===== config.mk =====
export PLATFORM = ihp-sg13g2
export DESIGN_NAME = nn_host_loader
export DESIGN_NICKNAME = d
export VERILOG_FILES = /design/src/rtl/nn_host_loader.sv
export SDC_FILE = /design/constraint.sdc
export NUM_CORES = 1
export LEC_CHECK = 0
export ABC_AREA = 1
export BUFFER_PORTS_ARGS = -buffer_cell sg13g2_buf_2
export CORE_ASPECT_RATIO = 1.25
export CORE_MARGIN = 20
export CORE_UTILIZATION = 45
export DETAILED_ROUTE_END_ITERATION = 12
export GPL_ROUTABILITY_DRIVEN = 0
export PLACE_DENSITY = 0.75
export SETUP_SLACK_MARGIN = 0.3
export SLEW_MARGIN = 20
export SYNTH_ARGS = -nofsm -noshare
export SYNTH_HDL_FRONTEND = slang
export SYNTH_SLANG_ARGS = --single-unit

===== constraint.sdc =====
create_clock -name clk -period 1.82 [get_ports clk]
set_input_delay 0.455 -clock clk [delete_from_list [all_inputs] [get_ports clk]]
set_output_delay 0.455 -clock clk [all_outputs]
set_load 0.03 [all_outputs]

===== src/rtl/nn_host_loader.sv =====
// Host-side sequencer for the nn core: unpacks a 16-bit word stream into parameter SRAM and X0 writes,
// then runs one inference with a done/timeout watch and returns the result on a valid/ready port.
//
// state  | meaning
// IDLE   | waiting for a command, cmd_ready=1
// L1B    | layer-1 biases, one per word
// L1W    | layer-1 weights, two per word (low byte first)
// W1CLR  | zero-fill unused W1 rows, no stream words
// L2B    | layer-2 biases
// L2W    | layer-2 weights
// L3B    | layer-3 biases
// L3W    | layer-3 weights
// X0     | input vector into the core
// START  | one-cycle nn_start, load timeout counter
// WAIT   | waiting for nn_done or timeout
// RESULT | result held until res_ready
module nn_host_loader #(
    parameter int N_IN     = 7,
    parameter int N_H1     = 32,
    parameter int N_H2     = 16,
    parameter int N_OUT    = 4,
    parameter int W1_DEPTH = 256,
    parameter int TIMEOUT  = 65535
) (
    input  logic        clk,
    input  logic        rst_n,
    input  logic        cmd_valid,
    input  logic        cmd_mode,
    output logic        cmd_ready,
    input  logic        s_valid,
    input  logic [15:0] s_data,
    input  logic        s_last,
    output logic        s_ready,
    output logic        mem_we,
    output logic [2:0]  mem_sel,
    output logic [8:0]  mem_addr,
    output logic [15:0] mem_wdata,
    output logic        x0_wr_en,
    output logic [2:0]  x0_wr_addr,
    output logic [15:0] x0_wr_data,
    output logic        nn_start,
    input  logic        nn_done,
    input  logic [1:0]  nn_class,
    input  logic [15:0] nn_score,
    output logic        res_valid,
    input  logic        res_ready,
    output logic [1:0]  res_class,
    output logic [15:0] res_score,
    output logic [1:0]  res_err
);

    localparam int TMR_W = $clog2(TIMEOUT + 1);
    localparam logic [8:0] W1_USED = 9'(N_H1 * N_IN);

    localparam logic [3:0] S_IDLE   = 4'd0;
    localparam logic [3:0] S_L1B    = 4'd1;
    localparam logic [3:0] S_L1W    = 4'd2;
    localparam logic [3:0] S_W1CLR  = 4'd3;
    localparam logic [3:0] S_L2B    = 4'd4;
    localparam logic [3:0] S_L2W    = 4'd5;
    localparam logic [3:0] S_L3B    = 4'd6;
    localparam logic [3:0] S_L3W    = 4'd7;
    localparam logic [3:0] S_X0     = 4'd8;
    localparam logic [3:0] S_START  = 4'd9;
    localparam logic [3:0] S_WAIT   = 4'd10;
    localparam logic [3:0] S_RESULT = 4'd11;

    logic [3:0]       state_q, state_d;
    logic [8:0]       idx_q, idx_d;
    logic [7:0]       hi_byte_q, hi_byte_d;
    logic             hi_pend_q, hi_pend_d;
    logic             frm_err_q, frm_err_d;
    logic [TMR_W-1:0] tmr_q, tmr_d;
    logic             cmd_ready_q, cmd_ready_d;
    logic             s_ready_q, s_ready_d;
    logic             mem_we_q, mem_we_d;
    logic [2:0]       mem_sel_q, mem_sel_d;
    logic [8:0]       mem_addr_q, mem_addr_d;
    logic [15:0]      mem_wdata_q, mem_wdata_d;
    logic             x0_wr_en_q, x0_wr_en_d;
    logic [2:0]       x0_wr_addr_q, x0_wr_addr_d;
    logic [15:0]      x0_wr_data_q, x0_wr_data_d;
    logic             nn_start_q, nn_start_d;
    logic             res_valid_q, res_valid_d;
    logic [1:0]       res_class_q, res_class_d;
    logic [15:0]      res_score_q, res_score_d;
    logic [1:0]       res_err_q, res_err_d;

    logic [2:0] cur_sel;
    logic [8:0] cur_last;
    logic [3:0] nxt_st;
    logic [8:0] nxt_idx;
    logic       hs, at_last, advance, abort;

    // Per-state table: target SRAM, index of the final write, and where to go after it.
    always_comb begin
        cur_sel  = 3'd0;
        cur_last = 9'd0;
        nxt_st   = S_IDLE;
        nxt_idx  = 9'd0;
        case (state_q)
            S_L1B:   begin cur_sel = 3'd0; cur_last = 9'(N_H1 - 1);         nxt_st = S_L1W;   end
            S_L1W:   begin cur_sel = 3'd1; cur_last = W1_USED - 9'd1;       nxt_st = S_W1CLR;
                           nxt_idx = W1_USED; end
            S_W1CLR: begin cur_sel = 3'd1; cur_last = 9'(W1_DEPTH - 1);     nxt_st = S_L2B;   end
            S_L2B:   begin cur_sel = 3'd2; cur_last = 9'(N_H2 - 1);         nxt_st = S_L2W;   end
            S_L2W:   begin cur_sel = 3'd3; cur_last = 9'(N_H2 * N_H1 - 1);  nxt_st = S_L3B;   end
            S_L3B:   begin cur_sel = 3'd4; cur_last = 9'(N_OUT - 1);        nxt_st = S_L3W;   end
            S_L3W:   begin cur_sel = 3'd5; cur_last = 9'(N_OUT * N_H2 - 1); nxt_st = S_X0;    end
            S_X0:    begin cur_sel = 3'd0; cur_last = 9'(N_IN - 1);         nxt_st = S_START; end
            default: ;
        endcase
    end

    always_comb begin
        state_d      = state_q;
        idx_d        = idx_q;
        hi_byte_d    = hi_byte_q;
        hi_pend_d    = hi_pend_q;
        frm_err_d    = frm_err_q;
        tmr_d        = tmr_q;
        mem_we_d     = 1'b0;
        mem_sel_d    = mem_sel_q;
        mem_addr_d   = mem_addr_q;
        mem_wdata_d  = mem_wdata_q;
        x0_wr_en_d   = 1'b0;
        x0_wr_addr_d = x0_wr_addr_q;
        x0_wr_data_d = x0_wr_data_q;
        nn_start_d   = 1'b0;
        res_valid_d  = res_valid_q;
        res_class_d  = res_class_q;
        res_score_d  = res_score_q;
        res_err_d    = res_err_q;
        hs           = s_valid & s_ready_q;
        at_last      = (idx_q == cur_last);
        advance      = 1'b0;
        abort        = 1'b0;

        case (state_q)
            S_IDLE: begin
                if (cmd_valid && cmd_ready_q) begin
                    idx_d     = 9'd0;
                    hi_pend_d = 1'b0;
                    frm_err_d = 1'b0;
                    state_d   = cmd_mode ? S_X0 : S_L1B;
                end
            end
            S_L1B, S_L2B, S_L3B: begin
                if (hs) begin
                    if (s_last) begin
                        abort = 1'b1;
                    end else begin
                        mem_we_d    = 1'b1;
                        mem_sel_d   = cur_sel;
                        mem_addr_d  = idx_q;
                        mem_wdata_d = s_data;
                        advance     = 1'b1;
                    end
                end
            end
            S_L1W, S_L2W, S_L3W: begin
                if (hi_pend_q) begin
                    mem_we_d    = 1'b1;
                    mem_sel_d   = cur_sel;
                    mem_addr_d  = idx_q;
                    mem_wdata_d = {{8{hi_byte_q[7]}}, hi_byte_q};
                    hi_pend_d   = 1'b0;
                    advance     = 1'b1;
                end else if (hs) begin
                    if (s_last) begin
                        abort = 1'b1;
                    end else begin
                        mem_we_d    = 1'b1;
                        mem_sel_d   = cur_sel;
                        mem_addr_d  = idx_q;
                        mem_wdata_d = {{8{s_data[7]}}, s_data[7:0]};
                        hi_byte_d   = s_data[15:8];
                        hi_pend_d   = 1'b1;
                        idx_d       = idx_q + 9'd1;
                    end
                end
            end
            S_W1CLR: begin
                mem_we_d    = 1'b1;
                mem_sel_d   = cur_sel;
                mem_addr_d  = idx_q;
                mem_wdata_d = 16'h0000;
                advance     = 1'b1;
            end
            S_X0: begin
                if (hs) begin
                    if (s_last && !at_last) begin
                        abort = 1'b1;
                    end else begin
                        x0_wr_en_d   = 1'b1;
                        x0_wr_addr_d = idx_q[2:0];
                        x0_wr_data_d = s_data;
                        if (at_last) frm_err_d = ~s_last;
                        advance      = 1'b1;
                    end
                end
            end
            S_START: begin
                nn_start_d = 1'b1;
                tmr_d      = TMR_W'(TIMEOUT - 1);
                state_d    = S_WAIT;
            end
            S_WAIT: begin
                if (nn_done) begin
                    res_valid_d = 1'b1;
                    res_class_d = nn_class;
                    res_score_d = nn_score;
                    res_err_d   = {1'b0, frm_err_q};
                    state_d     = S_RESULT;
                end else if (tmr_q == '0) begin
                    res_valid_d = 1'b1;
                    res_class_d = 2'd0;
                    res_score_d = 16'h0000;
                    res_err_d   = {1'b1, frm_err_q};
                    state_d     = S_RESULT;
                end else begin
                    tmr_d = tmr_q - 1'b1;
                end
            end
            S_RESULT: begin
                if (res_ready) begin
                    res_valid_d = 1'b0;
                    state_d     = S_IDLE;
                end
            end
            default: state_d = S_IDLE;
        endcase

        if (advance) begin
            if (at_last) begin
                state_d = nxt_st;
                idx_d   = nxt_idx;
            end else begin
                idx_d = idx_q + 9'd1;
            end
        end

        // Early s_last drops the word and skips the inference entirely.
        if (abort) begin
            state_d     = S_RESULT;
            res_valid_d = 1'b1;
            res_class_d = 2'd0;
            res_score_d = 16'h0000;
            res_err_d   = 2'b01;
        end

        cmd_ready_d = (state_d == S_IDLE);
        s_ready_d   = (state_d inside {S_L1B, S_L1W, S_L2B, S_L2W, S_L3B, S_L3W, S_X0}) && !hi_pend_d;
    end

    always_ff @(posedge clk or negedge rst_n) begin
        if (!rst_n) begin
            state_q      <= S_IDLE;
            idx_q        <= '0;
            hi_byte_q    <= '0;
            hi_pend_q    <= 1'b0;
            frm_err_q    <= 1'b0;
            tmr_q        <= '0;
            cmd_ready_q  <= 1'b1;
            s_ready_q    <= 1'b0;
            mem_we_q     <= 1'b0;
            mem_sel_q    <= '0;
            mem_addr_q   <= '0;
            mem_wdata_q  <= '0;
            x0_wr_en_q   <= 1'b0;
            x0_wr_addr_q <= '0;
            x0_wr_data_q <= '0;
            nn_start_q   <= 1'b0;
            res_valid_q  <= 1'b0;
            res_class_q  <= '0;
            res_score_q  <= '0;
            res_err_q    <= '0;
        end else begin
            state_q      <= state_d;
            idx_q        <= idx_d;
            hi_byte_q    <= hi_byte_d;
            hi_pend_q    <= hi_pend_d;
            frm_err_q    <= frm_err_d;
            tmr_q        <= tmr_d;
            cmd_ready_q  <= cmd_ready_d;
            s_ready_q    <= s_ready_d;
            mem_we_q     <= mem_we_d;
            mem_sel_q    <= mem_sel_d;
            mem_addr_q   <= mem_addr_d;
            mem_wdata_q  <= mem_wdata_d;
            x0_wr_en_q   <= x0_wr_en_d;
            x0_wr_addr_q <= x0_wr_addr_d;
            x0_wr_data_q <= x0_wr_data_d;
            nn_start_q   <= nn_start_d;
            res_valid_q  <= res_valid_d;
            res_class_q  <= res_class_d;
            res_score_q  <= res_score_d;
            res_err_q    <= res_err_d;
        end
    end

    assign cmd_ready  = cmd_ready_q;
    assign s_ready    = s_ready_q;
    assign mem_we     = mem_we_q;
    assign mem_sel    = mem_sel_q;
    assign mem_addr   = mem_addr_q;
    assign mem_wdata  = mem_wdata_q;
    assign x0_wr_en   = x0_wr_en_q;
    assign x0_wr_addr = x0_wr_addr_q;
    assign x0_wr_data = x0_wr_data_q;
    assign nn_start   = nn_start_q;
    assign res_valid  = res_valid_q;
    assign res_class  = res_class_q;
    assign res_score  = res_score_q;
    assign res_err    = res_err_q;

endmodule


===== ihp-sg13g2_excerpts/config.mk =====
# From ihp-sg13g2/config.mk (excerpt)
# The design's config.mk overrides what is set with ?=.
export DONT_USE_CELLS += \
sg13g2_lgcp_1 \
sg13g2_sighold \
sg13g2_slgcp_1 \
sg13g2_dfrbp_2
export IO_PLACER_V ?= Metal2
export IO_PLACER_H ?= Metal3
export CORE_MARGIN ?= 17.5
export PLACE_DENSITY ?= 0.65
export MIN_ROUTING_LAYER    ?= Metal2
export MAX_ROUTING_LAYER    ?= Metal5

===== ihp-sg13g2_excerpts/tech.lef =====
# From ihp-sg13g2/lef/sg13g2_tech.lef (excerpt)
LAYER Metal1
  TYPE ROUTING ;
  DIRECTION HORIZONTAL ;
  PITCH 0.42 ;
  WIDTH 0.16 ;
END Metal1
LAYER Metal2
  TYPE ROUTING ;
  DIRECTION VERTICAL ;
  PITCH 0.48 ;
  WIDTH 0.20 ;
END Metal2
LAYER Metal3
  TYPE ROUTING ;
  DIRECTION HORIZONTAL ;
  PITCH 0.42 ;
  WIDTH 0.20 ;
END Metal3
LAYER Metal4
  TYPE ROUTING ;
  DIRECTION VERTICAL ;
  PITCH 0.48 ;
  WIDTH 0.20 ;
END Metal4
LAYER Metal5
  TYPE ROUTING ;
  DIRECTION HORIZONTAL ;
  PITCH 0.42 ;
  WIDTH 0.20 ;
END Metal5
# From ihp-sg13g2/lef/sg13g2_stdcell.lef (excerpt)
SITE CoreSite
  CLASS CORE ;
  SIZE 0.48 BY 3.78 ;
END CoreSite

===== ihp-sg13g2_excerpts/setRC.tcl =====
# From ihp-sg13g2/setRC.tcl (excerpt)
# Resistance in kohm and capacitance in pF, per um of wire. Final timing uses extracted values instead.
set_layer_rc -layer Metal2 -resistance 2.53519E-03 -capacitance 1.69121E-04
set_layer_rc -layer Metal3 -resistance 1.54329E-03 -capacitance 1.82832E-04
set_layer_rc -layer Metal4 -resistance 6.31424E-04 -capacitance 1.66454E-04
set_layer_rc -layer Metal5 -resistance 6.84051E-04 -capacitance 8.57431E-05
set_wire_rc -signal -resistance 2.07259E-03 -capacitance 1.73072E-04
set_wire_rc -clock -resistance 2.48603E-03 -capacitance 1.44812E-04

===== ihp-sg13g2_excerpts/cells.lib =====
/* Parts of the Liberty data used for synthesis and timing (excerpt, values as in the source).
   Cells: for some kinds of gate, the type with the most instances after synthesis of run 1. Some
   cells of the worst setup path after synthesis of run 1 are included. Some of that path's arcs
   have their delay table, with only the index points near the path's slews and loads. Of an arc's
   conditions, only those that set its delay on the path are kept. The other tables are samples, cut
   to their first index points. Other cells, attributes and tables are omitted. */
/* ihp-sg13g2/lib/sg13g2_stdcell_typ_1p20V_25C.lib */
library (sg13g2_stdcell_typ_1p20V_25C) {
  delay_model : table_lookup;
  capacitive_load_unit (1,pf);
  leakage_power_unit : "1pW";
  time_unit : "1ns";
  voltage_unit : "1V";
  input_threshold_pct_fall : 50;
  input_threshold_pct_rise : 50;
  nom_temperature : 25;
  nom_voltage : 1.2;
  output_threshold_pct_fall : 50;
  output_threshold_pct_rise : 50;
  slew_lower_threshold_pct_fall : 20;
  slew_lower_threshold_pct_rise : 20;
  slew_upper_threshold_pct_fall : 80;
  slew_upper_threshold_pct_rise : 80;
  operating_conditions (sg13g2_stdcell_typ_1p20V_25C) {
    process : 1;
    temperature : 25;
    voltage : 1.2;
  }
  lu_table_template (TIMING_DELAY_7x7ds1) {
    variable_1 : input_net_transition;
    variable_2 : total_output_net_capacitance;
  }
  power_lut_template (passive_POWER_7x1ds1) {
    variable_1 : input_transition_time;
  }
  cell (sg13g2_buf_4) {
    area : 14.5152;
    pin (X) {
      direction : "output";
      function : "A";
      timing () {
        related_pin : "A";
        timing_sense : positive_unate;
        timing_type : combinational;
        cell_fall (TIMING_DELAY_7x7ds1) {
          index_1 ("0.0186, 0.0966, 0.174");
          index_2 ("0.001, 0.0936");
          values ( \
            "0.0624446, 0.126646", \
            "0.0998451, 0.165055", \
            "0.124525, 0.191821" \
          );
        }
      }
    }
    pin (A) {
      direction : "input";
      capacitance : 0.00370215;
    }
  }
  cell (sg13g2_dfrbpq_1) {
    area : 48.9888;
    cell_leakage_power : 510.516;
    pin (Q) {
      direction : "output";
      function : "IQ";
      timing () {
        related_pin : "CLK";
        timing_sense : non_unate;
        timing_type : rising_edge;
        cell_rise (TIMING_DELAY_7x7ds1) {
          index_1 ("0.0186, 0.0966");
          index_2 ("0.001, 0.0234");
          values ( \
            "0.156312, 0.221556", \
            "0.193883, 0.259702" \
          );
        }
      }
    }
    pin (CLK) {
      direction : "input";
      capacitance : 0.00276968;
      internal_power () {
        rise_power (passive_POWER_7x1ds1) {
          index_1 ("0.0186, 0.0966, 0.174");
          values ( \
            "0.0110468, 0.0106605, 0.0106869" \
          );
        }
      }
    }
    pin (D) {
      direction : "input";
      capacitance : 0.00141962;
    }
    pin (RESET_B) {
      direction : "input";
      capacitance : 0.00508666;
    }
    ff (IQ,IQN) {
      clear : "RESET_B'";
      clocked_on : "CLK";
      next_state : "D";
    }
  }
  cell (sg13g2_inv_1) {
    area : 5.4432;
    cell_leakage_power : 63.0032;
    pin (Y) {
      direction : "output";
      function : "!(A)";
    }
    pin (A) {
      direction : "input";
      capacitance : 0.00286745;
    }
  }
  cell (sg13g2_nand2_1) {
    area : 7.2576;
    cell_leakage_power : 81.2456;
    pin (Y) {
      direction : "output";
      function : "!(A*B)";
    }
    pin (A) {
      direction : "input";
      capacitance : 0.00288593;
    }
    pin (B) {
      direction : "input";
      capacitance : 0.00297812;
    }
  }
  cell (sg13g2_nand2_2) {
    area : 10.8864;
    pin (Y) {
      direction : "output";
      function : "!(A*B)";
      timing () {
        related_pin : "B";
        timing_sense : negative_unate;
        timing_type : combinational;
        cell_fall (TIMING_DELAY_7x7ds1) {
          index_1 ("0.0186, 0.0966, 0.174, 0.3294");
          index_2 ("0.001, 0.0468");
          values ( \
            "0.0335398, 0.133185", \
            "0.0573555, 0.170153", \
            "0.0707263, 0.201703", \
            "0.0874377, 0.253501" \
          );
        }
      }
    }
    pin (A) {
      direction : "input";
      capacitance : 0.00559162;
    }
    pin (B) {
      direction : "input";
      capacitance : 0.00571313;
    }
  }
  cell (sg13g2_nor2_1) {
    area : 7.2576;
    pin (Y) {
      direction : "output";
      function : "!(A+B)";
      timing () {
        related_pin : "A";
        timing_sense : negative_unate;
        timing_type : combinational;
        cell_fall (TIMING_DELAY_7x7ds1) {
          index_1 ("0.0186, 0.0966, 0.174");
          index_2 ("0.001, 0.0234, 0.039");
          values ( \
            "0.025147, 0.0766595, 0.111257", \
            "0.0514367, 0.123247, 0.160424", \
            "0.0665129, 0.158645, 0.202051" \
          );
        }
      }
    }
    pin (A) {
      direction : "input";
      capacitance : 0.00304068;
    }
    pin (B) {
      direction : "input";
      capacitance : 0.00291906;
    }
  }
  cell (sg13g2_xnor2_1) {
    area : 14.5152;
    pin (Y) {
      direction : "output";
      function : "!(A^B)";
      timing () {
        related_pin : "B";
        timing_sense : positive_unate;
        timing_type : combinational;
        when : "A";
        cell_fall (TIMING_DELAY_7x7ds1) {
          index_1 ("0.0186, 0.0966");
          index_2 ("0.001, 0.0234");
          values ( \
            "0.0719399, 0.16319", \
            "0.103958, 0.197621" \
          );
        }
      }
    }
    pin (A) {
      direction : "input";
      capacitance : 0.00562179;
    }
    pin (B) {
      direction : "input";
      capacitance : 0.00508831;
    }
  }
}

### Yosys cells after proc, flatten, opt, wreduce, memory -nomap -nowiden

Index checks and enable logic that the tools add are counted.

| word-level totals | value |
|---|---|
| bits of input ports | 42 |
| logic and storage cells | 167 |
| bits in registers | 112 |

| operators by class | value |
|---|---|
| bitwise operators | 4 |
| multiplexer cells | 78 |
| equality and inequality tests | 35 |
| $add $sub $neg | 2 |
| reduce and logical (&&, ||, !) cells | 28 |

Operator list:

| cell | count |
|---|---|
| $mux 16 | 11 |
| $mux 9 | 9 |
| $pmux 9 s8 | 1 |
| $pmux 16 s3 | 1 |
| $eq 4x3->1 const B | 8 |
| $mux 4 | 8 |
| $pmux 16 s2 | 1 |
| $pmux 4 s8 | 1 |
| $pmux 9 s3 | 1 |
| $mux 1 | 23 |
| $ne 3x3->1 const B | 7 |
| $eq 4x4->1 const B | 5 |
| $pmux 4 s5 | 1 |
| $pmux 9 s2 | 1 |
| $logic_not 16->1 | 1 |
| $mux 2 | 8 |
| $ne 2x2->1 const B | 8 |
| $sub 16x1->16 const B | 1 |
| $pmux 3 s5 | 1 |
| $reduce_and 5->1 | 3 |
| $eq 4x2->1 const B | 3 |
| $reduce_bool 3->1 | 4 |
| $add 9x1->9 const B | 1 |
| $eq 9x9->1 | 1 |
| other kinds (21) | 38 |

### Logic depth before layout (Yosys ltp)

Gate-level depths: netlist of run 1.

| depth | value |
|---|---|
| depth in word-level cells | 13 |
| depth in mapped cells | 24 |

### Worst setup path after synthesis of run 1

No wires, ideal clock.

| timing path | value |
|---|---|
| path kind | reg2reg |
| start | register state_q[2] |
| end | register s_ready_q, in the netlist s_ready |
| setup slack | 0.168 ns |
| data required time | 1.703 ns |
| setup time | 0.117 ns |
| cell stages (with the launch flop) | 21 |
| data arrival time | 1.535 ns |
| cell sequence | dfrbpq_1 > inv_1 > nor2_2 > nand2_2 > xnor2_1 > nor2_1 > nand2_1 > nor2_1 > nand2_2 > nand2_2 > nand2_2 > buf_4 > nand3_1 > buf_8 > nand2_2 > nand2_1 > nand3_1 > nor2_2 > nand2_2 > nand2_1 > nor2_1 |

| on the way | value |
|---|---|
| word-level cells in the longest chain between the ends | 13 |
| elaborated cells on any way between the ends | 45 |
| classes of those cells | eq/ne: 19; mux: 17; reduce/logical: 9 |

RTL lines:

| element | RTL line | source |
|---|---|---|
| start: declaration | 68 | `logic [3:0] state_q, state_d;` |
| start signal: assignment | 279 | `state_q <= state_d;` |
| $eq 4x4->1, or another cell as far along | 101, 139 |  |
| $pmux 9 s8 | 101 | `case (state_q)` |
| $eq 9x9->1 | 135 | `at_last = (idx_q == cur_last);` |
| $logic_not 1->1 | 192 | `if (s_last && !at_last) begin` |
| $logic_and 1x1->1 | 192 |  |
| $mux 1 | 192 |  |
| $mux 1 | 191 | `if (hs) begin` |
| $pmux 1 s4 | 139 | `case (state_q)` |
| $mux 4 | 234 | `if (advance) begin` |
| $mux 4 (*) | 244 | `if (abort) begin` |
| via state_d[3] | 68 |  |
| $eq 4x1->1, or another cell as far along | 253 | `s_ready_d = (state_d inside {S_L1B, S_L1W, S_L2B, S_L2W, S_L3B, S_L3W, S_X0}) && !hi_pend_d;` |
| $reduce_bool 7->1 (*) | 253 |  |
| $logic_and 1x1->1 (*) | 253 |  |
| via s_ready_d | 75 | `logic s_ready_q, s_ready_d;` |
| end signal: assignment | 286 | `s_ready_q <= s_ready_d;` |
| end: declaration | 75 |  |

Mark *: on every way through the listed nets, which the timed path passes. The rest lies on a longest branch.
A chain may end at the register's enable or synchronous reset.

### Worst setup path in the final report of run 1

| timing path | value |
|---|---|
| start | register state_q[1] |
| end | register s_ready_q, in the netlist s_ready |

Same word-level chain as after synthesis.

### The excerpt's cells in the synthesized netlist of run 1

Cells by type:

| cell type | count | total area (µm²) |
|---|---|---|
| dfrbpq_1 | 112 | 5486.7 |
| nand2_1 | 94 | 682.2 |
| inv_1 | 80 | 435.5 |
| nor2_1 | 47 | 341.1 |
| nand2_2 | 14 | 152.4 |
| xnor2_1 | 3 | 43.5 |
| buf_4 | 2 | 29.0 |
| other types (21) | 239 | 2425.2 |
| all cells | 591 | 9595.8 |

### Slew, load and delay along the worst setup path after synthesis of run 1

No wires, ideal clock.

| launch | value |
|---|---|
| path kind | reg2reg |
| launch clock arrival | 0.0000 ns |

Arc by arc:

| cell type | pins | edge in and out | slew at the input (ns) | fanout | load capacitance (pF) | arc delay (ns) | output arrival (ns) |
|---|---|---|---|---|---|---|---|
| dfrbpq_1 | CLK->Q | rise->rise | 0.0000 | 5 | 0.0179 | 0.1965 | 0.1965 |
| inv_1 | A->Y | rise->fall | 0.0820 | 2 | 0.0085 | 0.0604 | 0.2569 |
| nor2_2 | B->Y | fall->rise | 0.0437 | 8 | 0.0272 | 0.1214 | 0.3783 |
| nand2_2 | B->Y | rise->fall | 0.1302 | 3 | 0.0108 | 0.0889 | 0.4672 |
| xnor2_1 | B->Y | fall->fall | 0.0596 | 1 | 0.0031 | 0.0973 | 0.5645 |
| nor2_1 | A->Y | fall->rise | 0.0423 | 1 | 0.0029 | 0.0606 | 0.6251 |
| nand2_1 | A->Y | rise->fall | 0.0463 | 1 | 0.0028 | 0.0465 | 0.6716 |
| nor2_1 | B->Y | fall->rise | 0.0342 | 1 | 0.0060 | 0.0698 | 0.7414 |
| nand2_2 | B->Y | rise->fall | 0.0698 | 3 | 0.0112 | 0.0732 | 0.8146 |
| nand2_2 | A->Y | fall->rise | 0.0498 | 1 | 0.0057 | 0.0356 | 0.8502 |
| nand2_2 | A->Y | rise->fall | 0.0278 | 1 | 0.0036 | 0.0360 | 0.8862 |
| buf_4 | A->X | fall->fall | 0.0394 | 6 | 0.0196 | 0.0854 | 0.9716 |
| nand3_1 | A->Y | fall->rise | 0.0305 | 1 | 0.0087 | 0.0522 | 1.0238 |
| buf_8 | A->X | rise->rise | 0.0690 | 7 | 0.0267 | 0.0904 | 1.1142 |
| nand2_2 | A->Y | rise->fall | 0.0290 | 5 | 0.0198 | 0.0730 | 1.1872 |
| nand2_1 | A->Y | fall->rise | 0.0748 | 1 | 0.0029 | 0.0447 | 1.2318 |
| nand3_1 | A->Y | rise->fall | 0.0340 | 3 | 0.0101 | 0.1052 | 1.3370 |
| nor2_2 | A->Y | fall->rise | 0.1116 | 1 | 0.0060 | 0.0819 | 1.4189 |
| nand2_2 | B->Y | rise->fall | 0.0518 | 2 | 0.0043 | 0.0512 | 1.4701 |
| nand2_1 | A->Y | fall->rise | 0.0328 | 1 | 0.0030 | 0.0327 | 1.5028 |
| nor2_1 | A->Y | rise->fall | 0.0362 | 1 | 0.0014 | 0.0322 | 1.5349 |

| end of the path | value |
|---|---|
| data arrival time | 1.5349 ns |
| data required time | 1.7025 ns |
| setup slack | 0.1676 ns |

==> metrics, run 1 <==
transition time of the tightest slew-check pin 0.4115 ns; first-iteration detailed-routing DRC count 315; final-report setup violation count 1; vias in the first global route 4991; Cell Int Power 7735 µW; Sw Ratio 32.12%; fin crit share 101.5%; number of levels the H-tree was split into 4; post-synthesis sequential area ratio 57.18%; chip height 203.3 µm; Core ar. 20650 µm²; wire length on Metal4 1310 µm; number of nets in the layout 914; Initial DRT Pass Iterations 4; worst min-delay path category reg2reg; Max Fanout on Critical Path 7; Sw Pwr 3660 µW; total cell area at the placement stage 10930 µm²; Setup WS post-layout -0.02722 ns; setup repair after global routing missed its margin true; failing checks fanout limit, setup timing; stage delay of the slowest cell on the critical path 0.23 ns; count of cell types in the netlist 28; maximum clock frequency 0.5414 GHz; P_leak 0.5750 µW; Routed wire per std cell 26.41 µm; startpoint kind of the worst setup timing path flip-flop; Longest Clk Path Bufs 2; main combinational cell family by area after synthesis simple AND/OR/NAND/NOR gates; CTS tree built; clock latency on the worst-skew pair 0.30 ns; pre-CTS WS -0.02983 ns; number of cells produced by synthesis 591; inserted tap cell count 0; number of buffers added on ports 114; time the final worst path needs with I/O delays and setup 1.847 ns; cells along the critical path nor2_1 -> nand2_2 -> nand2_2 -> nor2_2 -> nand2_1 -> nand2_1 -> nand2_2 -> nor2_2 -> nand2_2 -> nand2_2 -> nand2_2 -> nand3_1 -> buf_2 -> nand2_2 -> nand2_2 -> nand3_1 -> nor2_2 -> nand2_2 -> nand2_1 -> nor2_1; number of design rule violations left after detail routing 0; overall power after layout 11400 µW; Worst VDD drop 14.17 mV; post-synthesis compound-gate area fraction 13.06%; total number of vias 5279; total length of routed Metal3 wires 9351 µm; headroom to the max-slew limit 83.59%; pin count of the biggest net entering global routing 17; share of cell area taken by muxes after synthesis 3.025%; number of CTS-inserted buffers 17; starting utilization of the core area 46.47%; final hold viol count 0; count of warnings emitted by yosys 1; buffer cell driving the clock tree root sg13g2_buf_8; Clock Skews 0.007387 ns; area fraction in and, or, nand and nor cells after synthesis 19.17%; layout cell share with drive strength beyond 1 29.15%; total wire length 23370 µm; Data arrival, critical path 2.03 ns; die width 170.6 µm; Metal2 WL 12710 µm; grt total ovfl 0; ant diodes 0; critical path's most frequent cell sg13g2_nand2_2; critical path type reg2reg; Highest Signal Layer Metal4; Net Count, Synth 633; area share of xor/xnor cells in the synthesized design 0.4538%; area of the die 34680 µm²; Area Growth Syn to Fin 36.98%; pins over their fanout limit 1; clock sink total 112; count of standard-cell rows 42; clock-pin transition on the worst setup and hold timing paths 0.03 ns; Buf+Inv Stages, Crit Path 1; Seq pwr share 43.0%; DP HPWL 16150 µm; final non-filler cell area 13150 µm²; max-slew violations 0; proportion of power drawn by combinational gates 38.4%; quantity of hold-fixing buffers added after cts 0; outcome finished, violations left; number of nets still failing antenna checks after routing 0; clock network fraction of design power 18.6%; overall routing resource usage 8.500%; type of destination of the critical path flip-flop; Avg Cell Area, Syn 16.24 µm²; Power Density 866.9 nW/µm²; number of I/O pins 115; Seq cells post-synth 112; dominant delay contributor by cell family on the critical path simple AND/OR/NAND/NOR gates; data required time at the worst endpoint 2.00 ns; via-per-instance ratio 5.965; wire length of the first global-routing pass 33600 µm; max-capacitance violation count 0; area of the mapped netlist 9596 µm²; Final Hold Slack 0.2847 ns; cell with the largest stage delay on the worst path sg13g2_dfrbpq_2; antenna violations before repair 0
==> cells in the mapped netlist <==
| cell | n | area share [%] |
|---|---|---|
| sg13g2_buf_8 | 3 | 0.74 |
| sg13g2_and2_1 | 3 | 0.28 |
| sg13g2_nor2_1 | 47 | 3.6 |
| sg13g2_a221oi_1 | 2 | 0.30 |
| sg13g2_a21oi_1 | 34 | 3.2 |
| sg13g2_nand2_2 | 14 | 1.6 |
| sg13g2_nor3_2 | 1 | 0.17 |
| sg13g2_inv_1 | 80 | 4.5 |
| sg13g2_buf_2 | 5 | 0.47 |
| sg13g2_a21o_1 | 2 | 0.26 |
| sg13g2_buf_1 | 9 | 0.68 |
| sg13g2_nor2b_2 | 1 | 0.13 |
| sg13g2_nand2b_2 | 1 | 0.15 |
| sg13g2_xnor2_1 | 3 | 0.45 |
| sg13g2_nor2b_1 | 4 | 0.38 |
| sg13g2_nand2_1 | 94 | 7.1 |
| sg13g2_a22oi_1 | 16 | 1.8 |
| sg13g2_dfrbpq_1 | 112 | 57 |
| sg13g2_buf_4 | 2 | 0.30 |
| sg13g2_nand4_1 | 1 | 0.11 |
| sg13g2_nand2b_1 | 3 | 0.28 |
| sg13g2_o21ai_1 | 79 | 7.5 |
| sg13g2_nor3_1 | 15 | 1.4 |
| sg13g2_mux2_1 | 16 | 3.0 |
| sg13g2_nor2_2 | 12 | 1.4 |
| sg13g2_inv_2 | 5 | 0.38 |
| sg13g2_nand3_1 | 23 | 2.2 |
| sg13g2_nor4_1 | 4 | 0.45 |
==> final cells by class <==
type,instances,area [µm²]
clock buffers,32,858.2
fillers,1001,7506
inverters,85,511.7
multi-input cells,375,3580
flip-flops and latches,112,5498
repair buffers,281,2698
==> cells by family (layout without fill, tap and decap cells) <==
group / count (synthesis) / after routing
buffers and inverters: 104 / 398
xor gates and xnor gates: 3 / 3
DFF: 112 / 112
muxes: 16 / 16
and+or+nand+nor: 223 / 223
AOI/OAI and AO/OA: 133 / 133
==> worst reg2reg max path, delay by kind of cell (launching register included) <==
family / cells / stage delay (ns)
buffers and inverters: 1 / 0.10
DFF: 1 / 0.23
and+or+nand+nor: 19 / 1.40
==> cells in the final DEF, fill, tap and decap left out, types with 2 or more instances in the layout <==
master           synthesis  final
sg13g2_dfrbpq_1        112    106
sg13g2_a21oi_2           0      5
sg13g2_nand2_2          14     27
sg13g2_buf_8             3     12
sg13g2_nand3_1          23     23
sg13g2_buf_16            0     21
sg13g2_nand2_1          94     81
sg13g2_a21oi_1          34     29
sg13g2_nor3_2            1      5
sg13g2_inv_1            80     70
sg13g2_buf_2             5    135
sg13g2_nor3_1           15     11
sg13g2_nor2_1           47     37
sg13g2_inv_4             0      3
sg13g2_a221oi_1          2      2
sg13g2_nor4_1            4      3
sg13g2_nor2b_1           4      4
sg13g2_nand2b_1          3      3
sg13g2_buf_4             2      6
sg13g2_a21o_1            2      2
sg13g2_xnor2_1           3      3
sg13g2_and2_1            3      2
sg13g2_inv_2             5     11
sg13g2_mux2_1           16     16
sg13g2_buf_1             9    139
sg13g2_a22oi_1          16     16
sg13g2_nor2_2           12     22
sg13g2_dfrbpq_2          0      6
sg13g2_o21ai_1          79     79
==> flip-flops by register name, summed over array words and instances (netlist names) <==
signal	flops
x0_wr_en	1
res_err	2
res_score	16
hi_pend_q	1
mem_sel	3
idx_q	9
res_valid	1
cmd_ready	1
s_ready	1
x0_wr_data	16
mem_addr	9
state_q	4
frm_err_q	1
res_class	2
mem_we	1
hi_byte_q	8
x0_wr_addr	3
nn_start	1
mem_wdata	16
tmr_q	16
==> final timing paths <==
path | to | slack (ns) | startpoint | cells after the start
max | s_ready | -0.03 | state_q[1] | 20
min | mem_addr[5] | 0.28 | mem_addr[5] | 2
max reg2reg | s_ready | -0.03 | state_q[1] | 20
min reg2reg | mem_addr[5] | 0.28 | mem_addr[5] | 2
max in group asynchronous | x0_wr_en | 0.90 | rst_n | 3
min in group asynchronous | res_score[10] | 0.40 | rst_n | 1
==> through the flow <==
stage / TNS (ns) / util (%) / instances
3_3_place_gp: 0 / 52.94 / 749
6_report: -0.02722 / 63.65 / 885
5_1_grt: -0.8973 / 63.65 / 885
3_5_place_dp: -0.07081 / 52.94 / 749
4_1_cts: 0 / 60.61 / 857
2_1_floorplan: 0 / - / 591
==> layer usage <==
| layer | up-vias | track usage [%] |
|---|---|---|
| Metal1 | 2608 | - |
| Metal2 | 2478 | 22.71 |
| Metal3 | 193 | 12.16 |
| Metal4 | 0 | 0.2716 |
| Metal5 | - | 0 |
==> power groups by stage <==
stage	Clock, µW	Combinational, µW	Sequential, µW
finish	2120	4380	4900
CTS	2140	3840	4900
floorplan	0	1790	5410
detailed placement	0	3440	4920
global placement	0	3360	4890
global route	2240	4690	4970
==> what timing repair did <==
| action | 4_1_cts | 5_1_grt |
|---|---|---|
| pin swaps | 28 | 32 |
| setup endpoints to repair | 104 | 104 |
| setup buffers | 76 | 28 |
| resized for setup | 43 | 69 |
Note: power is estimated with default switching activity, not from simulation.
==> run 2: changes to the inputs <==
--- a/config.mk
+++ b/config.mk
@@ -13,6 +13,7 @@
 export DETAILED_ROUTE_END_ITERATION = 12
 export GPL_ROUTABILITY_DRIVEN = 0
 export PLACE_DENSITY = 0.75
+export RECOVER_POWER = 25
 export SETUP_SLACK_MARGIN = 0.3
 export SLEW_MARGIN = 20
 export SYNTH_ARGS = -nofsm -noshare
==> run 2 against run 1 <==
  * The flow still finishes with violations (fanout limit, setup timing)
  * Routed wire length about the same
  * Global-route usage unchanged
  * Clock skew about the same
  * Maximum frequency about the same
  * Largest cell class unchanged
  * Worst hold slack about the same
  * Highest routed layer is now Metal5
  * Combinational power about the same
  * Non-clock buffer count unchanged
  * Sequential share of layout area about the same
  * First-iteration DRC count increased by 2.5%
  * Largest power group unchanged
  * Total power about the same
  * Clock power about the same
==> metrics, run 2 (synthesis results as in run 1) <==
cells along the critical path nor2_1 -> nand2_2 -> nand2_2 -> nor2_2 -> nand2_1 -> nand2_1 -> nand2_2 -> nor2_2 -> nand2_2 -> nand2_2 -> nand2_2 -> nand3_1 -> buf_2 -> nand2_2 -> nand2_2 -> nand3_1 -> nor2_2 -> nand2_2 -> nand2_1 -> nor2_1; quantity of hold-fixing buffers added after cts 0; pre-CTS WS -0.02983 ns; max-capacitance violation count 0; type of destination of the critical path flip-flop; setup repair after global routing missed its margin true; grt total ovfl 0; Setup TNS -0.02669 ns; number of levels the H-tree was split into 4; clock-pin transition on the worst setup and hold timing paths 0.03 ns; Clock Skews 0.007176 ns; chip height 203.3 µm; area of the die 34680 µm²; cell with the largest stage delay on the worst path sg13g2_dfrbpq_2; count of standard-cell rows 42; Max Fanout on Critical Path 7; vias in the first global route 4991; number of design rule violations left after detail routing 0; most used cells in the layout excluding fill and tap cells 142 x sg13g2_buf_1, 132 x sg13g2_buf_2, 106 x sg13g2_dfrbpq_1; failing checks fanout limit, setup timing; startpoint of the worst register-to-register path state_q[1]; layout cell share with drive strength beyond 1 28.81%; first-iteration detailed-routing DRC count 323; Longest Clk Path Bufs 2; Setup WS post-layout -0.02669 ns; Data arrival, critical path 2.03 ns; data required time at the worst endpoint 2.00 ns; antenna violations before repair 0; most common cell after layout, fill and taps aside sg13g2_buf_1; Area Growth Syn to Fin 36.93%; number of buffers added on ports 114; maximum clock frequency 0.5415 GHz; startpoint kind of the worst setup timing path flip-flop; fin crit share 101.5%; number of nets still failing antenna checks after routing 0; die width 170.6 µm; starting utilization of the core area 46.47%; number of I/O pins 115; Routed wire per std cell 26.41 µm; transition time of the tightest slew-check pin 0.4112 ns; ant diodes 0; P_leak 0.5752 µW; max-slew violations 0; stage delay of the slowest cell on the critical path 0.23 ns; Worst VDD drop 14.15 mV; via-per-instance ratio 5.965; clock sink total 112; total number of vias 5279; slack of the worst reg-to-reg path -0.03 ns; final core utilization 63.63%; critical path type reg2reg; headroom to the max-slew limit 83.60%; final-report setup violation count 1; critical path's most frequent cell sg13g2_nand2_2; number of inserted filler cells in the final layout 1001; time the final worst path needs with I/O delays and setup 1.847 ns; min-delay src mem_addr[5]; Core ar. 20650 µm²; buffer cell driving the clock tree root sg13g2_buf_8; number of nets in the layout 914; wire length of the first global-routing pass 33600 µm; Initial DRT Pass Iterations 4; CTS tree built; worst setup path start state_q[1]; worst min-delay path category reg2reg; overall power after layout 11390 µW; clock latency on the worst-skew pair 0.30 ns; Power Density 867.1 nW/µm²; total wire length 23370 µm; pins over their fanout limit 1; DP HPWL 16150 µm; number of CTS-inserted buffers 17; outcome finished, violations left; overall routing resource usage 8.500%; pin count of the biggest net entering global routing 17; inserted tap cell count 0; final hold viol count 0
run 2: metrics by stage:
| stage | cell area [µm²] | cells | hold slack, ns |
|---|---|---|---|
| final | 13140 | 885 | 0.2847 |
| after global routing | 13140 | 885 | 0.2894 |
| after CTS | 12520 | 857 | 0.2907 |
| after detailed placement | 10930 | 749 | 0.2806 |
| after global placement | 10930 | 749 | 0.2808 |
| after floorplan | 9633 | 591 | 0.2656 |
run 2: worst paths after layout:
path                            endpoint  cells after the start
max                              s_ready                     20
min                          mem_addr[5]                      2
max reg2reg                      s_ready                     20
min reg2reg                  mem_addr[5]                      2
max in group asynchronous       idx_q[5]                      3
min in group asynchronous  res_score[10]                      1
run 2: cell type report:
| class | count | area, µm² | area share (%) |
|---|---|---|---|
| clock buffers | 32 | 858.2 | 6.531 |
| flip-flops and latches | 112 | 5498 | 41.84 |
| multi-input cells | 375 | 3580 | 27.24 |
| inverters | 85 | 511.7 | 3.894 |
| repair buffers | 281 | 2693 | 20.49 |
run 2: power breakdown:
part | switching, µW | internal (µW) | total, µW
Clock | 708 | 1410 | 2120
Combinational | 2610 | 1760 | 4380
Sequential | 337 | 4560 | 4900
run 2: timing repair:
item,CTS,global route
pin swaps,28,32
endpoints found under the hold margin,0,0
endpoints found under the setup margin,104,104
resized for setup,43,69
setup buffers,76,28
run 2: critical path: cells and delay by family (launching register included):
family                 cells  cell delay, ns
and+or+nand+nor           19            1.40
DFF                        1            0.23
buffers and inverters      1            0.10
run 2: metal layers:
metal | share of wire [%] | GRT usage (%) | wire length [µm]
Metal5 | 0.12 | 0 | 28
Metal3 | 40 | 12.16 | 9319
Metal4 | 5.4 | 0.2716 | 1260
Metal2 | 55 | 22.71 | 12760
==> run 3: changes to the inputs <==
--- a/config.mk
+++ b/config.mk
@@ -5,14 +5,13 @@
 export SDC_FILE = /design/constraint.sdc
 export NUM_CORES = 1
 export LEC_CHECK = 0
-export ABC_AREA = 1
 export BUFFER_PORTS_ARGS = -buffer_cell sg13g2_buf_2
 export CORE_ASPECT_RATIO = 1.25
 export CORE_MARGIN = 20
-export CORE_UTILIZATION = 45
+export CORE_UTILIZATION = 40
 export DETAILED_ROUTE_END_ITERATION = 12
 export GPL_ROUTABILITY_DRIVEN = 0
-export PLACE_DENSITY = 0.75
+export PLACE_DENSITY = 0.67
 export RECOVER_POWER = 25
 export SETUP_SLACK_MARGIN = 0.3
 export SLEW_MARGIN = 20
==> run 3 against run 2 <==
  * The run ends with fanout limit unresolved
  * Sequential power fell by 1%
  * Synthesized area rose by 7.6%
  * Worst hold slack improved by 0.0010 ns
  * Total power fell by 8.6%
  * Cell area fell by 2.5%
  * Clock-buffer cell count did not move
  * Global-route usage fell by 1.3 points
  * Maximum frequency rose by 8.7%
  * Sequential share of layout area rose by 1.1 points
==> metrics, run 3 <==
Seq cells post-synth 112; count of warnings emitted by yosys 1; DP HPWL 16790 µm; number of cells produced by synthesis 579; number of nets in the layout 825; layout cell share with drive strength beyond 1 27.01%; data required time at the worst endpoint 2.00 ns; Max Fanout on Critical Path 7; Metal2 WL 11500 µm; buffer cell driving the clock tree root sg13g2_buf_8; number of inserted filler cells in the final layout 1414; Data arrival, critical path 1.87 ns; number of levels the H-tree was split into 4; list of most frequent post-synthesis cells 112 x sg13g2_dfrbpq_1, 71 x sg13g2_o21ai_1, 70 x sg13g2_nand2_1, 43 x sg13g2_mux2_1, 37 x sg13g2_inv_1; most used cells in the layout excluding fill and tap cells 133 x sg13g2_buf_2, 104 x sg13g2_dfrbpq_1, 91 x sg13g2_buf_1; total wire length 21770 µm; clock-pin transition on the worst setup and hold timing paths 0.03 ns; type of destination of the critical path flip-flop; time the final worst path needs with I/O delays and setup 1.699 ns; wire length of the first global-routing pass 33130 µm; number of design rule violations left after detail routing 0; most frequently used flop master after synthesis sg13g2_dfrbpq_1; pin count of the biggest net entering global routing 17; setup repair after global routing missed its margin true; worst min-delay path category reg2reg; final-report setup violation count 0; ant diodes 0; Power Density 812.7 nW/µm²; pre-CTS WS -0.02504 ns; starting utilization of the core area 41.39%; count of cell types in the netlist 39; clock latency on the worst-skew pair 0.30 ns; wire length on Metal4 780 µm; count of standard-cell rows 46; stage delay of the slowest cell on the critical path 0.21 ns; fraction of post-synthesis cell area in the top cell type by area 53.12%; max-capacitance violation count 0; cells along the critical path buf_1 -> nor2_2 -> a22oi_1 -> a21o_1 -> a221oi_1 -> buf_2 -> buf_8 -> nand3_1 -> buf_1 -> mux2_1 -> mux2_1 -> a21oi_2; most repeated cell in the gate-level netlist after synthesis sg13g2_dfrbpq_1; cell with the largest stage delay on the worst path sg13g2_dfrbpq_2; Buf+Inv Stages, Crit Path 4; failing checks fanout limit; share of cell area taken by muxes after synthesis 7.554%; dominant delay contributor by cell family on the critical path buffers and inverters; antenna violations before repair 0; pins over their fanout limit 1; Clock Skews 0.004161 ns; first-iteration detailed-routing DRC count 229; total number of vias 4806; most common cell after layout, fill and taps aside sg13g2_buf_2; overall routing resource usage 7.173%; chip height 219.7 µm; clock sink total 112; Core ar. 24960 µm²; startpoint kind of the worst setup timing path flip-flop; number of I/O pins 115; cell taking the most area after synthesis sg13g2_dfrbpq_1; area taken by multi-input logic gates 4102 µm²; total length of routed Metal3 wires 9487 µm; number of CTS-inserted buffers 17; grt total ovfl 0; fin crit share 93.33%; final hold viol count 0; Avg Cell Area, Syn 17.84 µm²; Worst VDD drop 11.09 mV; min-delay src mem_wdata[5]; via-per-instance ratio 6.038; inserted tap cell count 0; main combinational cell family by area after synthesis simple AND/OR/NAND/NOR gates; critical path type reg2reg; area of the mapped netlist 10330 µm²; CTS tree built; startpoint of the worst register-to-register path state_q[1]; max-slew violations 0; area fraction in and, or, nand and nor cells after synthesis 17.36%; outcome finished, violations left; quantity of hold-fixing buffers added after cts 0; Longest Clk Path Bufs 2; post-synthesis compound-gate area fraction 12.48%; largest cells by area after synthesis sg13g2_dfrbpq_1 53%, sg13g2_mux2_1 7.6%, sg13g2_o21ai_1 6.2%; vias in the first global route 4828; transition time of the tightest slew-check pin 0.2721 ns; worst setup path start state_q[1]; post-synthesis sequential area ratio 53.12%; number of nets still failing antenna checks after routing 0; area share of xor/xnor cells in the synthesized design 1.405%; P_leak 0.8470 µW; number of buffers added on ports 114; Setup WS post-layout 0.1214 ns; Area Growth Syn to Fin 24.03%; area of the die 40360 µm²; Initial DRT Pass Iterations 4; Final Hold Slack 0.2857 ns; maximum clock frequency 0.5887 GHz; footprint of the flip-flops and latches 5501 µm²; die width 183.7 µm; headroom to the max-slew limit 89.15%; Net Count, Synth 621; Routed wire per std cell 27.35 µm
## run 3: cell count changes after synthesis, sizes merged, moves of 8 or more
cell	change
inv	-45
nand2	-38
mux2	+27
nor2	-27
buf	+22
nand3	-12
or2	+11
nand2b	+9
and2	+8
o21ai	-8
## run 3: final cells by class
type,instances,share of cell area [%]
timing repair buffer,226,16.57
clock buffer,32,6.699
sequential,112,42.94
inverter,40,1.770
multi-input combinational,386,32.02
## run 3: kinds of logic after synthesis
logic type | count (synthesis)
flip-flops | 112
buffers and inverters | 81
AO/OA/AOI/OAI | 131
multiplexers | 43
AND/OR/NAND/NOR | 202
XOR/XNOR | 10
## run 3: where the power goes
group          total, µW  switching, µW  internal [µW]
logic               3460           1970           1490
registers           4830            356           4470
clock network       2120            714           1410
## run 3: repair_timing
action                     4_1_cts  5_1_grt
resized for setup               33       33
setup buffers                   22       15
setup endpoints to repair       87       95
pin swaps                       15       16
## run 3: through the flow
stage / setup TNS [ns] / utilization (%) / instance area (µm²) / total power [µW] / cells
finish: 0 / 51.34 / 12810 / 10410 / 796
global route: 0 / 51.34 / 12810 / 10890 / 796
CTS: 0 / 50.33 / 12560 / 10300 / 781
detailed placement: -0.02504 / 45.68 / 11400 / 7935 / 727
global placement: 0 / 45.68 / 11400 / 7842 / 727
floorplan: 0 / - / 10330 / 7009 / 579
## run 3: final timing paths
path	endpoint	slack, ns	depth (start not counted)
min in group asynchronous	res_score[1]	0.46	1
min reg2reg	mem_wdata[5]	0.29	2
max reg2reg	s_ready	0.12	12
max	s_ready	0.12	12
max in group asynchronous	hi_byte_q[3]	0.76	4
min	mem_wdata[5]	0.29	2
## run 3: worst register-to-register path, delay by kind of cell (launching register included)
family | cells | stage delay (ns)
buffers and inverters | 4 | 0.43
AOI/OAI and AO/OA | 4 | 0.43
and+or+nand+nor | 2 | 0.26
muxes | 2 | 0.26
DFF | 1 | 0.21
## run 3: layer usage
metal / GRT usage (%) / part of all wire (%) / vias to the layer above
Metal1: - / - / 2485
Metal2: 18.38 / 53 / 2185
Metal3: 11.09 / 44 / 136
Metal4: 0.05580 / 3.6 / 0
Metal5: 0 / 0 / -
